$ cat src/rtl/scan_loader_if.sv
// Configuration-word handshake between a word source and the scan loader.
interface scan_loader_if #(
    parameter int WORD_W = 8
) ();
    logic [WORD_W-1:0] cfg_data;
    logic              cfg_valid;
    logic              cfg_ready;

    modport master (output cfg_data, output cfg_valid, input  cfg_ready);
    modport slave  (input  cfg_data, input  cfg_valid, output cfg_ready);
endinterface

$ cat src/rtl/scan_loader.sv
// Serialises configuration words MSB-first into a CHAIN_LEN-bit scan chain and
// returns the displaced chain bits as left-aligned readback words.
module scan_loader #(
    parameter int CHAIN_LEN = 64,
    parameter int WORD_W    = 8
) (
    input  logic              scan_clk,
    input  logic              rst,
    input  logic              start,
    scan_loader_if.slave      cfg,
    output logic              scan_en,
    output logic              scan_in,
    input  logic              scan_out,
    output logic [WORD_W-1:0] rd_data,
    output logic              rd_valid,
    output logic              busy,
    output logic              done
);
    localparam int TOT_W = $clog2(CHAIN_LEN + 1);
    localparam int IDX_W = $clog2(WORD_W + 1);
    localparam logic [TOT_W-1:0] TOT_LAST = TOT_W'(CHAIN_LEN);
    localparam logic [IDX_W-1:0] IDX_LAST = IDX_W'(WORD_W);

    typedef enum logic [1:0] {IDLE, LOAD, SHIFT, DONE} state_e;

    state_e            state_q, state_d;
    logic [WORD_W-1:0] tx_q, tx_d;
    logic [WORD_W-1:0] rx_q, rx_d;
    logic [WORD_W-1:0] rd_data_q, rd_data_d;
    logic [IDX_W-1:0]  idx_q, idx_d;
    logic [TOT_W-1:0]  total_q, total_d;
    logic              rd_valid_q, rd_valid_d;
    logic              scan_en_q, scan_en_d;
    logic              cfg_ready_q, cfg_ready_d;
    logic              busy_q, busy_d;
    logic              done_q, done_d;

    logic [IDX_W-1:0]  idx_inc;
    logic [TOT_W-1:0]  total_inc;
    logic [WORD_W-1:0] rx_shift;
    logic              word_end;

    always_comb begin
        // NOTE: every signal gets a default before the case so no path infers a latch.
        state_d    = state_q;
        tx_d       = tx_q;
        rx_d       = rx_q;
        idx_d      = idx_q;
        total_d    = total_q;
        rd_data_d  = rd_data_q;
        rd_valid_d = 1'b0;

        idx_inc   = idx_q + IDX_W'(1);
        total_inc = total_q + TOT_W'(1);
        rx_shift  = {rx_q[WORD_W-2:0], scan_out};
        word_end  = (idx_inc == IDX_LAST) || (total_inc == TOT_LAST);

        case (state_q)
            IDLE: begin
                if (start) begin
                    state_d = LOAD;
                    total_d = '0;
                end
            end
            LOAD: begin
                if (cfg.cfg_valid && cfg_ready_q) begin
                    tx_d    = cfg.cfg_data;
                    rx_d    = '0;
                    idx_d   = '0;
                    state_d = SHIFT;
                end
            end
            SHIFT: begin
                tx_d    = {tx_q[WORD_W-2:0], 1'b0};
                rx_d    = rx_shift;
                idx_d   = idx_inc;
                total_d = total_inc;
                if (word_end) begin
                    // Short final word: move its bits up so the first displaced bit is the MSB.
                    rd_data_d  = rx_shift << (IDX_LAST - idx_inc);
                    rd_valid_d = 1'b1;
                    state_d    = (total_inc == TOT_LAST) ? DONE : LOAD;
                end
            end
            DONE:    state_d = IDLE;
            default: state_d = IDLE;
        endcase

        // Outputs are registered from the next state so they never glitch.
        scan_en_d   = (state_d == SHIFT);
        cfg_ready_d = (state_d == LOAD);
        busy_d      = (state_d != IDLE);
        done_d      = (state_d == DONE);
    end

    always_ff @(posedge scan_clk) begin
        // NOTE: sequential state uses <= so every flop sees pre-edge values.
        if (rst) begin
            // NOTE: data buffers are cleared too, so scan_in and rd_data leave reset at 0.
            state_q     <= IDLE;
            tx_q        <= '0;
            rx_q        <= '0;
            rd_data_q   <= '0;
            idx_q       <= '0;
            total_q     <= '0;
            rd_valid_q  <= 1'b0;
            scan_en_q   <= 1'b0;
            cfg_ready_q <= 1'b0;
            busy_q      <= 1'b0;
            done_q      <= 1'b0;
        end else begin
            state_q     <= state_d;
            tx_q        <= tx_d;
            rx_q        <= rx_d;
            rd_data_q   <= rd_data_d;
            idx_q       <= idx_d;
            total_q     <= total_d;
            rd_valid_q  <= rd_valid_d;
            scan_en_q   <= scan_en_d;
            cfg_ready_q <= cfg_ready_d;
            busy_q      <= busy_d;
            done_q      <= done_d;
        end
    end

    assign cfg.cfg_ready = cfg_ready_q;
    assign scan_en       = scan_en_q;
    assign scan_in       = tx_q[WORD_W-1];
    assign rd_data       = rd_data_q;
    assign rd_valid      = rd_valid_q;
    assign busy          = busy_q;
    assign done          = done_q;
endmodule

$ cat src/flat_wrapper.sv
// flat-port wrapper written by rule: the top's interface ports become plain ports
module scan_loader_flat 
#(
    parameter int CHAIN_LEN = 64,
    parameter int WORD_W    = 8
)
  (scan_clk, rst, start, scan_en, scan_in, scan_out, rd_data, rd_valid, busy, done, cfg_cfg_data, cfg_cfg_valid, cfg_cfg_ready);
  scan_loader_if #(.WORD_W(WORD_W)) cfg_i ();
  input  logic scan_clk;
  input  logic rst;
  input  logic start;
  output logic scan_en;
  output logic scan_in;
  input  logic scan_out;
  output logic [WORD_W-1:0] rd_data;
  output logic rd_valid;
  output logic busy;
  output logic done;
  input wire logic [$bits(cfg_i.cfg_data)-1:0] cfg_cfg_data;
  input wire logic [$bits(cfg_i.cfg_valid)-1:0] cfg_cfg_valid;
  output wire logic [$bits(cfg_i.cfg_ready)-1:0] cfg_cfg_ready;
  assign cfg_i.cfg_data = cfg_cfg_data;
  assign cfg_i.cfg_valid = cfg_cfg_valid;
  assign cfg_cfg_ready = cfg_i.cfg_ready;
  scan_loader #(.CHAIN_LEN(CHAIN_LEN), .WORD_W(WORD_W)) u_core (.scan_clk(scan_clk), .rst(rst), .start(start), .cfg(cfg_i), .scan_en(scan_en), .scan_in(scan_in), .scan_out(scan_out), .rd_data(rd_data), .rd_valid(rd_valid), .busy(busy), .done(done));
endmodule
$ cat config.mk
export PLATFORM = ihp-sg13g2
export DESIGN_NAME = scan_loader_flat
export DESIGN_NICKNAME = d
export VERILOG_FILES = /design/src/rtl/scan_loader_if.sv /design/src/rtl/scan_loader.sv /design/src/flat_wrapper.sv
export SDC_FILE = /design/constraint.sdc
export NUM_CORES = 1
export LEC_CHECK = 0
export ABC_AREA = 1
export BUFFER_PORTS_ARGS = -buffer_cell sg13g2_buf_2
export CAP_MARGIN = 0
export CELL_PAD_IN_SITES_DETAIL_PLACEMENT = 0
export CELL_PAD_IN_SITES_GLOBAL_PLACEMENT = 2
export CORE_ASPECT_RATIO = 0.9
export CORE_MARGIN = 22
export CORE_UTILIZATION = 37
export CTS_CLUSTER_DIAMETER = 30
export CTS_CLUSTER_SIZE = 8
export DETAILED_ROUTE_END_ITERATION = 8
export GPL_TIMING_DRIVEN = 0
export PLACE_DENSITY = 0.87
export SYNTH_ARGS = -nofsm -noshare
export SYNTH_HDL_FRONTEND = slang
export SYNTH_SLANG_ARGS = --single-unit
$ cat constraint.sdc
create_clock -name scan_clk -period 1.2 [get_ports scan_clk]
set_input_delay 0.18 -clock scan_clk [delete_from_list [all_inputs] [get_ports scan_clk]]
set_output_delay 0.18 -clock scan_clk [all_outputs]
set_load 0.05 [all_outputs]
---- Word level (Yosys, flattened, before mapping) ----
Cells that the tools add are included.
operators by class
  $add $sub $neg .......................... 3
  eq/ne operators ......................... 10
  shifts and indexed selects .............. 1
  muxes and demuxes ....................... 14
  bitwise logic cells ..................... 1
  reduce and logical (&&, ||, !) cells .... 10
operator list
  operator                                                                  number
  7-bit one-hot mux with 2 select lines                                     2
  8-bit one-hot mux with 2 select lines                                     1
  7-bit 2-to-1 mux                                                          2
  2-bit equality test (second input constant)                               4
  2-bit 2-to-1 mux                                                          4
  8-bit 2-to-1 mux                                                          1
  2-bit one-hot mux with 4 select lines                                     1
  4-bit one-hot mux with 2 select lines                                     1
  8-bit by 4-bit left shift with 8-bit output                               1
  7-bit by 1-bit adder with 7-bit output (second input constant)            1
  7-bit equality test (second input constant)                               1
  2-bit AND reduction                                                       3
  2-bit nonzero test                                                        3
  4-bit by 1-bit adder with 4-bit output (second input constant)            1
  2-bit by 1-bit equality test with 1-bit output (second input constant)    2
  4-bit equality test (second input constant)                               1
  4-bit 2-to-1 mux                                                          1
  4-bit subtractor (first input constant)                                   1
  2-bit zero test                                                           1
  2-bit by 1-bit inequality test with 1-bit output (second input constant)  1
  2-bit inequality test (second input constant)                             1
  2-bit OR reduction                                                        1
  1-bit logical AND                                                         1
  1-bit logical OR                                                          1
  2 further kinds                                                           2
word-level totals
  flip-flop bits (word level) ............. 41
  bits of input ports ..................... 13
  output and inout port bits .............. 14
  word-level logic and storage cells ...... 50

---- Longest topological paths before layout ----
Gate-level depths: netlist of the first run.
  depth after elaboration ................. 6
  gate-level depth with buffers ........... 9

---- Least setup slack after synthesis of the first run ----
OpenSTA, ideal clock, no wires.
  path type ............................... reg2reg
  start ................................... register u_core.cfg_ready_q (netlist: u_core.cfg.cfg_ready)
  end ..................................... register u_core.scan_en_q (netlist: u_core.scan_en)
  setup time .............................. 123 ps
  arrival ................................. 915 ps
  path slack .............................. 162 ps
  stages on the path, launching flop included .. 10
  buffers on the path ..................... 1
  clock period less this slack ............ 1038 ps
  cell sequence ........................... dfrbpq_1 nand2_1 inv_1 nand2_1 inv_1 nor2_1 buf_2 a21oi_2 nand2_1 nor2_1
on the way
  longest elaborated chain between the ends .. 4
ends and longest elaborated chain
  what                                   RTL line            RTL
  start: declaration                     scan_loader.sv:34   logic cfg_ready_q, cfg_ready_d;
  start signal: assignment               scan_loader.sv:120  cfg_ready_q <= cfg_ready_d;
  1-bit logical AND                      scan_loader.sv:66   if (cfg.cfg_valid && cfg_ready_q) begin
  2-bit 2-to-1 mux                       scan_loader.sv:66
  2-bit one-hot mux with 4 select lines  scan_loader.sv:58   case (state_q)
  2-bit equality test                    scan_loader.sv:90   scan_en_d = (state_d == SHIFT);
  end signal: assignment                 scan_loader.sv:119  scan_en_q <= scan_en_d;
  end: declaration                       scan_loader.sv:33   logic scan_en_q, scan_en_d;
No other way between the ends.
A chain may end at the register's enable or synchronous reset.

---- Worst setup path after layout of the first run ----
  start ................................... register u_core.idx_q[0]
  end ..................................... register u_core.busy_q (netlist: u_core.busy)
on the way
  longest elaborated chain between the ends .. 6
ends and longest elaborated chain
  what                                    RTL line            RTL
  start: declaration                      scan_loader.sv:30   logic [IDX_W-1:0] idx_q, idx_d;
  start signal: assignment                scan_loader.sv:116  idx_q <= idx_d;
  4-bit by 1-bit adder with 4-bit output  scan_loader.sv:53   idx_inc = idx_q + IDX_W'(1);
  4-bit equality test                     scan_loader.sv:56   word_end = (idx_inc == IDX_LAST) || (total_inc == TOT_LAST);
  1-bit logical OR                        scan_loader.sv:56
  2-bit 2-to-1 mux                        scan_loader.sv:78   if (word_end) begin
  2-bit one-hot mux with 4 select lines   scan_loader.sv:58
  2-bit nonzero test                      scan_loader.sv:92   busy_d = (state_d != IDLE);
  end signal: assignment                  scan_loader.sv:121  busy_q <= busy_d;
  end: declaration                        scan_loader.sv:35   logic busy_q, busy_d;
No other way between the ends.

==> results.md, run 1 <==
- The DRC marker count from the first detailed-route iteration is 85.
- Of all nets on the critical path, the largest fanout is 8.
- The floorplan step set the die width to 152 µm.
- After detailed routing, the number of vias per cell comes to 5.32.
- 27 I/O pins were placed.
- The number of failing setup endpoints in the final timing report is 0.
- The final weighted congestion in routability-driven placement is 0.482.
- The cell area after layout is 4780 µm².
- The proportion of layout cells with a drive suffix above 1 is 19.8%.
- The number of max-fanout violations in the final report was 0.
- The cell area that synthesis handed to floorplanning was 3860 µm².
- Counting every sink on the clock net gives 41.
- The floorplan has 25 rows.
- Yosys attributes the largest share of cell area to sg13g2_dfrbpq_1, sg13g2_nand2_1, sg13g2_a21oi_1, sg13g2_nor2_1, sg13g2_o21ai_1.
- The flip-flop and latch count after synthesis is 41.
- The number of antenna violations at the first check in global routing is 0.
- TritonCTS built the clock tree.
- The worst setup path is of the flop to flop kind.
- The portion of synthesized cell area occupied by the leading cell type is 52.0%.
- The HPWL after detailed placement is 5770 µm.
- Dividing the synthesized area by the synthesized cell count gives 14.7 µm².
- The hold violation total from the final report was 0.
- The longest clock path from root to sink contains 2 buffers.
- Port buffering added 25 buffers.
- The post-route core utilization is 47.0%.
- After detailed routing, the total wire length is 7510 µm.
- The flow ran to the end, and the final reports show no timing, DRC or antenna violations.
- Synthesis handed over a netlist of 263 instances.
- The H-tree was split into 3 levels.
- After synthesis, the most frequently instantiated cells are sg13g2_nand2_1, sg13g2_dfrbpq_1, sg13g2_a21oi_1.
- The standard cell with the maximum stage delay on the critical path is sg13g2_dfrbpq_1.
- The critical path's largest stage delay is 0.19 ns.
- The total DRC errors in the routed layout is 0.
- The detailed router placed 1930 vias in this run.
- The first TritonRoute pass finished after 4 iterations.
- Data on the critical path is required at its endpoint by 1.32 ns.
- The count of nets left with antenna violations once routing finished came out at 0.
- The wire length of the first global-routing pass is 12000 µm.
- The total placed instance area is 4480 µm².
- The worst min-delay path category is input port to flop.
- VDD sags by at most 5.64 mV.
- The count of final max-slew check failures is 0.
- The most instantiated flip-flop cell in the synthesis netlist is sg13g2_dfrbpq_1.
- On the final layout, the worst clock skew is 0.00767 ns.
- The average wire per cell in the routed design is 20.7 µm.
- The initial utilization of the core area, before any placement, comes to 38.0%.
- The max-slew headroom at the worst pin is 92.2%.
- The core outline area is 10200 µm².
- The most common cell in the synthesized netlist is sg13g2_nand2_1.
- The smallest clock period supported by the final layout is computed as 1.11 ns.
- Counting distinct cell types in the post-synthesis netlist gives 25.
- The sum of internal, switching and leakage power is 2660 µW.
- Clock latency on the worst-skew pair, taken at its later pin, is 0.24 ns.
- The overall die height is 141 µm.
- The area enclosed by the die boundary is 21400 µm².
- The portion of the clock cycle consumed by the worst path in the final layout is 92.3%.
- The number of global-route vias before repair is 2000.
- Timing would allow up to 0.902 GHz.
- The layout overhead on the synthesized area is 23.7%.
- Across the run, the number of max-cap violations was 0.
- Setup repair after global routing left no endpoint under its margin.
- At the worst endpoint, the arrival time is 1.22 ns.
- The number of tap cells inserted is 0.
- 0 antenna diodes ended up in the layout.
- Summed over all cells, the static leakage comes to 0.349 µW.
- In the final design database the tool counted 371 nets.
- The slew at the pin closest to its max-slew limit is 0.196 ns.
- Buffers inserted during clock tree synthesis total 9.
- The power per cell area is 557 nW/µm².
- The clock-pin slew reported for the worst setup and hold paths after clock tree synthesis is 0.05 ns.
- The type of element capturing the critical path is a flop.
- The cell seen most often among critical-path stages is sg13g2_buf_4.
- The clock root buffer master is sg13g2_buf_4.
- The type of origin of the critical path is a flop.
- The register area share after synthesis is 52.0%.
- Global routing used 5.10% of the available tracks.
- The cell type with the highest aggregate area in the netlist is sg13g2_dfrbpq_1.
- Entering global routing, the biggest net connects 9 pins.
- The critical path goes through buf_4 > buf_4 > nand2_2 > buf_4 > nor2_2 > inv_1 > nor2_1 > a21oi_2 > nand2_2 > nand2_1.
- The global-route congestion overflow total is 0.
- In the final timing run, aggregate negative setup slack is 0 ns.
- For this run, the number of Yosys warnings is 1.
[timing repair]
item                                    4_1_cts  5_1_grt
setup buffers                                 2        3
hold buffers                                  0        0
pin swaps                                     2        5
resized for setup                             6       19
endpoints found under the setup margin       16       23
[sequential cells by signal, indices dropped and copies added, names as in the netlist]
| signal | count |
|---|---|
| u_core.idx_q | 4 |
| u_core.state_q | 2 |
| u_core.busy | 1 |
| u_core.tx_q | 8 |
| u_core.total_q | 7 |
| u_core.scan_en | 1 |
| u_core.rd_data | 8 |
| u_core.rx_q | 7 |
| u_core.cfg.cfg_ready | 1 |
| u_core.rd_valid | 1 |
| u_core.done | 1 |
[per-stage QoR]
| stage | std cells | setup WS [ns] | hold WS (ns) |
|---|---|---|---|
| 5_1_grt | 363 | 0.000116 | 0.123 |
| 2_1_floorplan | 303 | 0.162 | 0.279 |
| 3_3_place_gp | 328 | 0.0454 | 0.291 |
| 4_1_cts | 360 | 0.00395 | 0.141 |
| 6_report | 363 | 0.0920 | 0.146 |
| 3_5_place_dp | 342 | -0.185 | 0.297 |
[cell type report]
| cell class | instances | area, µm² |
|---|---|---|
| buffer | 12 | 107 |
| clock buffer | 9 | 131 |
| tie | 41 | 298 |
| timing repair buffer | 44 | 421 |
| clock inverter | 7 | 38.1 |
| fill | 641 | 5380 |
| sequential | 41 | 2010 |
| multi-input combinational | 182 | 1620 |
| inverter | 27 | 154 |
[worst paths after layout]
path | start | endpoint | slack (ns) | cells past startpoint
max | u_core.idx_q[0]$_SDFFE_PP0P_ | u_core.busy$_SDFF_PP0_ | 0.09 | 10
min | cfg_cfg_data[0] | u_core.tx_q[0]$_SDFFE_PP0P_ | 0.15 | 3
max reg2reg | u_core.idx_q[0]$_SDFFE_PP0P_ | u_core.busy$_SDFF_PP0_ | 0.09 | 10
min reg2reg | u_core.total_q[0]$_SDFFE_PP0P_ | u_core.total_q[0]$_SDFFE_PP0P_ | 0.30 | 1
[logic make-up (layout without fill, tap and decap cells)]
family | after synthesis | after routing | synth area share, %
buf+inv | 39 | 99 | 6.72
compound gates | 62 | 62 | 15.4
other cells | 1 | 41 | 0.188
simple gates | 120 | 120 | 25.6
flops | 41 | 41 | 52.0
[metal layers]
metal   vias up  track usage [%]  wire length [µm]
Metal5        -                0                 0
Metal4        0                0               185
Metal3       33             7.97              3260
Metal2      842             13.1              4070
Metal1     1055                -                 -
[critical path: cells and delay by family (launching register included)]
| family | cells | cell delay [ns] |
|---|---|---|
| AO/OA/AOI/OAI | 1 | 0.09 |
| buffers and inverters | 4 | 0.37 |
| flip-flops | 1 | 0.19 |
| AND/OR/NAND/NOR | 5 | 0.34 |
[cells in the final DEF, fill, tap and decap left out, types with 13 or more instances in the layout]
cell              n
sg13g2_buf_1     13
sg13g2_nor2b_1   16
sg13g2_tiehi     41
sg13g2_dfrbpq_1  39
sg13g2_nand2_1   40
sg13g2_a21oi_1   30
sg13g2_buf_2     35
sg13g2_nor2_1    25
sg13g2_inv_1     30
sg13g2_buf_4     17
sg13g2_nand3_1   17
sg13g2_o21ai_1   19
[report_power, final]
group / switching, µW / internal (µW) / total, µW
Combinational: 98.8 / 50.1 / 149
Clock: 333 / 293 / 627
Sequential: 7.97 / 1880 / 1880
Total: 440 / 2220 / 2660
(Power assumes the default switching activity.)
==> inputs of run 2 (changes only) <==
--- a/config.mk
+++ b/config.mk
@@ -12,12 +12,12 @@
 export CELL_PAD_IN_SITES_GLOBAL_PLACEMENT = 2
 export CORE_ASPECT_RATIO = 0.9
 export CORE_MARGIN = 22
-export CORE_UTILIZATION = 37
+export CORE_UTILIZATION = 40
 export CTS_CLUSTER_DIAMETER = 30
 export CTS_CLUSTER_SIZE = 8
 export DETAILED_ROUTE_END_ITERATION = 8
 export GPL_TIMING_DRIVEN = 0
-export PLACE_DENSITY = 0.87
+export PLACE_DENSITY = 0.93
 export SYNTH_ARGS = -nofsm -noshare
 export SYNTH_HDL_FRONTEND = slang
 export SYNTH_SLANG_ARGS = --single-unit
==> constraint.sdc (replaced) <==
create_clock -name scan_clk -period 1.3 [get_ports scan_clk]
set_input_delay 0.195 -clock scan_clk [delete_from_list [all_inputs] [get_ports scan_clk]]
set_output_delay 0.195 -clock scan_clk [all_outputs]
set_load 0.05 [all_outputs]
==> run 2 against run 1 <==
Against the previous run: global-route usage hardly changed; sequential power is 7% lower; via count is 3.3% lower; routed wire length decreased by 3.2%; clock skew fell by 0.0043 ns; sequential share of layout area increased by 0.73 points; combinational power shrank 9%; maximum frequency fell by 6.8%; final area decreased by 1.7%; power is 8.0% lower; critical path type unchanged.
==> results.md, run 2 (same netlist as run 1, synthesis figures left out) <==
- The first-pass iteration count of the detailed router is 4 (unchanged).
- The wire length of the first global-routing pass was 11600 µm (was 12000 µm).
- The number of buffers added by the clock tree synthesis step came to 9 (unchanged).
- The number of fill cells is 574 (was 641).
- The critical-path maximum fanout is 8 (unchanged).
- The count of final max-slew check failures was 0 (unchanged).
- The slack of the worst reg-to-reg path is 0.11 ns (was 0.09 ns).
- The number of global-route vias before repair came to 1965 (was 2000).
- The launching element of the worst setup path is u_core.total_q[0]$_SDFFE_PP0P_ (was u_core.idx_q[0]$_SDFFE_PP0P_).
- The number of failing setup endpoints in the final timing report is 0 (unchanged).
- The startpoint of the most critical hold path is cfg_cfg_data[0] (unchanged).
- The clock-pin slew reported for the worst setup and hold paths after clock tree synthesis is 0.04 ns (was 0.05 ns).
- The global router's overall resource usage was 5.12% (was 5.10%).
- The max-cap check violation count is 0 (unchanged).
- The max-slew headroom at the worst pin is 92.2% (about the same).
- The row count is 24 (was 25).
- The width of the die is 148 µm (was 152 µm).
- The clock root buffer master was sg13g2_buf_4 (unchanged).
- The via count is 1867 (was 1930).
- The sink count of the clock tree is 41 (unchanged).
- The HPWL reported at the end of detailed placement is 5620 µm (was 5770 µm).
- The final weighted congestion in routability-driven placement is 0.473 (was 0.482).
- The worst supply voltage drop on vdd came to 6.57 mV (was 5.64 mV).
- The total DRC errors in the routed layout was 0 (unchanged).
- The clock tree buffer depth came to 2 (unchanged).
- The overall die height is 137 µm (was 141 µm).
- The layout net count is 369 (was 371).
- The setup TNS is 0 ns (unchanged).
- The final setup skew is 0.00339 ns (was 0.00767 ns).
- The DRC marker count from the first detailed-route iteration is 63 (was 85).
- The number of antenna-violating nets in the routed design is 0 (unchanged).
- The number of buffer cells added on primary ports is 25 (unchanged).
- The maximum number of pins on one net before global-route repair is 9 (unchanged).
- The initial core utilization came to 41.3% (was 38.0%).
- RSZ-0062 raised after global routing: false (unchanged).
- The required time at the endpoint of the critical path came to 1.43 ns (was 1.32 ns).
- The type of origin of the critical path is a flop (unchanged).
- The peak clock frequency supported by timing is 0.841 GHz (was 0.902 GHz).
- The average wire per cell in the routed design came to 20.1 µm (was 20.7 µm).
- The launching point of the worst reg2reg path was u_core.total_q[0]$_SDFFE_PP0P_ (was u_core.idx_q[0]$_SDFFE_PP0P_).
- The count of placed standard cells in the final layout, fillers left out is 361 (was 363).
- The layout overhead on the synthesized area is 21.6% (was 23.7%).
- The type of element capturing the critical path is a flop (unchanged).
- The worst min-delay path category was input port to flop (unchanged).
- The hold violation total from the final report came to 0 (unchanged).
- The number of placed instances with taps included is 342 (unchanged).
- The number of tap cells inserted is 0 (unchanged).
- The power per cell area was 521 nW/µm² (was 557 nW/µm²).
- The minimum hold slack is 0.156 ns (was 0.146 ns).
- The data arrival at the endpoint of the critical path is 1.32 ns (was 1.22 ns).
- The total number of H-tree levels is 3 (unchanged).
- The area enclosed by the die boundary is 20300 µm² (was 21400 µm²).
- The count of antenna diodes in the layout is 0 (unchanged).
- The core outline area came to 9360 µm² (was 10200 µm²).
- The leakage power is 0.304 µW (was 0.349 µW).
- Result of the run: finished clean (unchanged).
- The TritonCTS clock tree is done (unchanged).
- The kind of critical path is flop to flop (unchanged).
- The final critical delay including setup and external delays came to 1.19 ns (was 1.11 ns).
- Commonest cells after routing, fill and taps aside: sg13g2_nand2_1, sg13g2_tiehi, sg13g2_dfrbpq_1 (was sg13g2_tiehi, sg13g2_nand2_1, sg13g2_dfrbpq_1).
- The number of max-fanout violations in the final report came to 0 (unchanged).
- The routed via count divided by cell count is 5.17 (was 5.32).
- The portion of the clock cycle consumed by the worst path in the final layout is 91.5% (was 92.3%).
- The top-level I/O count is 27 (unchanged).
- The total wire length after detailed routing is 7270 µm (was 7510 µm).
- The slew at the pin closest to its max-slew limit was 0.196 ns (about the same).
- The global-route congestion overflow total was 0 (unchanged).
- The number of antenna violations at the first check in global routing was 0 (unchanged).
- The proportion of layout cells with a drive suffix above 1 is 16.9% (was 19.8%).
- The clock latency at the later pin of the worst-skew pair is 0.24 ns (about the same).
run 2: cell count changes in the layout (fill, tap and decap cells not counted), sizes merged:
cell,change
buf,-2
run 2: through the flow:
| step | power, µW | utilization, % | instance area [µm²] | worst slack [ns] |
|---|---|---|---|---|
| finish | 2450 | 50.2 | 4700 | 0.111 |
| global route | 2530 | 50.2 | 4700 | 0.00361 |
| CTS | 2470 | 49.9 | 4670 | 0.0294 |
| detailed placement | 1890 | 47.9 | 4480 | -0.108 |
| global placement | 1890 | 46.8 | 4380 | 0.148 |
| floorplan | 1850 | - | 4150 | 0.262 |
run 2: final timing paths:
| path | endpoint | depth (start not counted) |
|---|---|---|
| setup / recovery | u_core.rd_data[5]$_SDFFE_PP0P_ | 8 |
| hold / removal | u_core.tx_q[0]$_SDFFE_PP0P_ | 3 |
| setup reg to reg | u_core.rd_data[5]$_SDFFE_PP0P_ | 8 |
| hold reg to reg | u_core.total_q[6]$_SDFFE_PP0P_ | 2 |
run 2: worst max-delay path, cell delays in order (launching register included):
cell	delay, ns
sg13g2_dfrbpq_2	0.21
sg13g2_nand3_1	0.12
sg13g2_nor3_2	0.15
sg13g2_nand4_1	0.14
sg13g2_buf_4	0.10
sg13g2_buf_2	0.12
sg13g2_nand2_2	0.09
sg13g2_nand2_1	0.07
sg13g2_nor2b_1	0.08
run 2: final cells by class:
type | count | area [µm²] | area share, %
Multi-Input combinational cell | 182 | 1590 | 34.0
Tie cell | 41 | 298 | 6.34
Buffer | 12 | 107 | 2.28
Timing Repair Buffer | 42 | 363 | 7.73
Clock inverter | 7 | 38.1 | 0.811
Inverter | 27 | 152 | 3.25
Clock buffer | 9 | 131 | 2.78
Sequential cell | 41 | 2010 | 42.9
run 2: power by group:
group	switching, µW	internal (µW)
logic	90.9	45.1
registers	7.13	1730
clock network	300	270
run 2: timing repair:
item,4_1_cts,5_1_grt
gates cloned,0,0
pin swaps,2,3
setup buffers,2,1
resized for setup,2,9
hold buffers,0,0
setup endpoints to repair,12,15
hold endpoints to repair,0,0
run 2: routing by layer:
| metal | vias to the layer above | part of all wire (%) | wire length, µm | global-route usage, % |
|---|---|---|---|---|
| Metal3 | 20 | 43 | 3120 | 7.94 |
| Metal2 | 795 | 56 | 4080 | 13.1 |
| Metal5 | - | 0 | 0 | 0 |
| Metal1 | 1052 | - | - | - |
| Metal4 | 0 | 1.0 | 74 | 0 |
==> inputs of run 3 (changes only) <==
--- a/config.mk
+++ b/config.mk
@@ -18,6 +18,7 @@
 export DETAILED_ROUTE_END_ITERATION = 8
 export GPL_TIMING_DRIVEN = 0
 export PLACE_DENSITY = 0.93
+export RECOVER_POWER = 50
 export SYNTH_ARGS = -nofsm -noshare
 export SYNTH_HDL_FRONTEND = slang
 export SYNTH_SLANG_ARGS = --single-unit
==> run 3 against run 2 <==
Against the previous run: die area is the same; critical path type unchanged; final area decreased by 0.66%; non-clock buffer count is the same; count of clock-buffer cells in the layout stayed put; highest routed layer unchanged; routed wire length down 0.47%; via count rose by 1.4%; maximum frequency shrank 0.84%; flip-flop and latch count is the same; clock skew increased by 0.00096 ns; utilization decreased by 0.33 points.
==> results.md, run 3 (same netlist as run 1, synthesis figures left out) <==
- The total number of H-tree levels was 3 (unchanged).
- The leakage power is 0.304 µW (about the same).
- The slew at the pin closest to its max-slew limit is 0.228 ns (was 0.196 ns).
- The final setup slack of the worst path was 0.101 ns (was 0.111 ns).
- The critical-path maximum fanout is 8 (unchanged).
- The portion of the clock cycle consumed by the worst path in the final layout is 92.2% (was 91.5%).
- Commonest cells after routing, fill and taps aside: sg13g2_nand2_1, sg13g2_tiehi, sg13g2_dfrbpq_1 (unchanged).
- The clock root buffer master is sg13g2_buf_4 (unchanged).
- The total routed wire length on the Metal2 layer was 3970 µm (was 4080 µm).
- The routed wire length on Metal4 is 134 µm (was 74 µm).
- The routed via count divided by cell count is 5.24 (was 5.17).
- The type of element capturing the critical path is a flop (unchanged).
- The required time at the endpoint of the critical path is 1.43 ns (about the same).
- The number of placed instances with taps included is 342 (unchanged).
- The layout net count was 369 (unchanged).
- The final setup skew is 0.00435 ns (was 0.00339 ns).
- The peak clock frequency supported by timing was 0.834 GHz (was 0.841 GHz).
- The DRC marker count from the first detailed-route iteration is 70 (was 63).
- The kind of critical path was flop to flop (unchanged).
- The wire length of the first global-routing pass came to 11600 µm (unchanged).
- The number of antenna-violating nets in the routed design is 0 (unchanged).
- The count of hold-fix buffers inserted at cts is 0 (unchanged).
- The sink count of the clock tree is 41 (unchanged).
- The category of cells accounting for the largest share of critical-path delay is simple AND/OR/NAND/NOR gates (unchanged).
- The core outline area is 9360 µm² (unchanged).
- The count of final max-slew check failures came to 0 (unchanged).
- The top-level I/O count is 27 (unchanged).
- RSZ-0062 raised after global routing: false (unchanged).
- The global router's overall resource usage came to 5.12% (unchanged).
- The critical path's largest stage delay is 0.19 ns (was 0.21 ns).
- The wire length on Metal3 came to 3130 µm (was 3120 µm).
- The layout overhead on the synthesized area is 20.8% (was 21.6%).
- The HPWL reported at the end of detailed placement is 5620 µm (unchanged).
- The standard cell with the maximum stage delay on the critical path is sg13g2_dfrbpq_1 (was sg13g2_dfrbpq_2).
- The setup TNS is 0 ns (unchanged).
- The number of global-route vias before repair came to 1965 (unchanged).
- The proportion of layout cells with a drive suffix above 1 is 12.2% (was 16.9%).
- The global-route congestion overflow total is 0 (unchanged).
- The clock-pin slew reported for the worst setup and hold paths after clock tree synthesis was 0.04 ns (about the same).
- The count of antenna diodes in the layout is 0 (unchanged).
- The final weighted congestion in routability-driven placement was 0.473 (unchanged).
- The total wire length after detailed routing is 7240 µm (was 7270 µm).
- The type of origin of the critical path is a flop (unchanged).
- The buffer and inverter count on the worst path came to 4 (was 2).
- The worst slack at placement is -0.108 ns (unchanged).
- Cells along the critical path: inv_1 > nor2_2 > buf_2 > inv_1 > nor2_2 > nand2_2 > buf_2 > nand2_2 > nand2_1 > nor2b_1 (was nand3_1 > nor3_2 > nand4_1 > buf_4 > buf_2 > nand2_2 > nand2_1 > nor2b_1).
- Result of the run: finished clean (unchanged).
- The data arrival at the endpoint of the critical path was 1.32 ns (about the same).
- The clock latency at the later pin of the worst-skew pair came to 0.24 ns (about the same).
- The worst supply voltage drop on vdd came to 10.1 mV (was 6.57 mV).
- The average wire per cell in the routed design is 20.0 µm (was 20.1 µm).
- The area enclosed by the die boundary is 20300 µm² (unchanged).
- The number of buffer cells added on primary ports is 25 (unchanged).
- The power per cell area is 524 nW/µm² (was 521 nW/µm²).
- The number of max-fanout violations in the final report is 0 (unchanged).
- The TritonCTS clock tree is done (unchanged).
- The overall die height is 137 µm (unchanged).
- The clock tree buffer depth was 2 (unchanged).
- The width of the die is 148 µm (unchanged).
- The via count came to 1893 (was 1867).
- The max-cap check violation count is 0 (unchanged).
- The initial core utilization was 41.3% (unchanged).
- The count of placed standard cells in the final layout, fillers left out is 361 (unchanged).
- The hold violation total from the final report is 0 (unchanged).
- The maximum number of pins on one net before global-route repair is 9 (unchanged).
- The max-slew headroom at the worst pin is 90.9% (was 92.2%).
- The first-pass iteration count of the detailed router came to 4 (unchanged).
- The total DRC errors in the routed layout is 0 (unchanged).
- The number of buffers added by the clock tree synthesis step is 9 (unchanged).
- The worst min-delay path category is input port to flop (unchanged).
- The number of antenna violations at the first check in global routing is 0 (unchanged).
- The number of failing setup endpoints in the final timing report is 0 (unchanged).
- The number of tap cells inserted is 0 (unchanged).
- The row count is 24 (unchanged).
- The final critical delay including setup and external delays is 1.20 ns (was 1.19 ns).
[run 3: changes by cell type in the layout (fill, tap and decap cells not counted)]
cell / before / now
sg13g2_inv_2: 3 / 1
sg13g2_buf_2: 35 / 20
sg13g2_inv_1: 31 / 33
sg13g2_buf_1: 17 / 32
[run 3: power breakdown]
part / total (µW) / switching [µW] / internal, µW
clock: 571 / 300 / 270
combinational: 133 / 90.3 / 42.7
sequential: 1740 / 6.91 / 1730
[run 3: path summary, 6_finish.rpt]
kind | startpoint | to | slack, ns | cells past startpoint
setup / recovery | u_core.state_q[1]$_SDFF_PP0_ | u_core.rd_data[5]$_SDFFE_PP0P_ | 0.10 | 10
hold / removal | cfg_cfg_data[0] | u_core.tx_q[0]$_SDFFE_PP0P_ | 0.16 | 3
setup reg to reg | u_core.state_q[1]$_SDFF_PP0_ | u_core.rd_data[5]$_SDFFE_PP0P_ | 0.10 | 10
hold reg to reg | u_core.total_q[0]$_SDFFE_PP0P_ | u_core.total_q[0]$_SDFFE_PP0P_ | 0.30 | 1
[run 3: timing repair]
item	in CTS	in global routing
resized for setup	2	9
cloned	0	0
setup buffers	2	1
setup endpoints to repair	12	15
pin swaps	2	3
[run 3: metal layers]
layer	global-route usage, %	share of wire (%)	up-vias
Metal5	0	0	-
Metal4	0	1.9	0
Metal3	7.94	43	26
Metal2	13.1	55	812
Metal1	-	-	1055
[run 3: final cells by class]
| type | count | area (µm²) |
|---|---|---|
| clock inverter | 7 | 38.1 |
| tie | 41 | 298 |
| timing repair buffer | 42 | 337 |
| inverter | 27 | 149 |
| buffer | 12 | 105 |
| multi-input combinational | 182 | 1590 |
| sequential | 41 | 2010 |
| fill | 580 | 4700 |
| clock buffer | 9 | 131 |
[run 3: through the flow]
step           total power, µW  util (%)  area (µm²)  hold slack, ns
6_report                  2440      49.8        4660           0.158
5_1_grt                   2530      49.8        4660           0.151
4_1_cts                   2470      49.9        4670           0.147
3_5_place_dp              1890      47.9        4480           0.290
3_3_place_gp              1890      46.8        4380           0.293
2_1_floorplan             1850         -        4150           0.279
[run 3: worst min-delay path: stages]
cell and delay (ns):
sg13g2_buf_2 0.06, sg13g2_a22oi_1 0.07, sg13g2_nor2_1 0.04
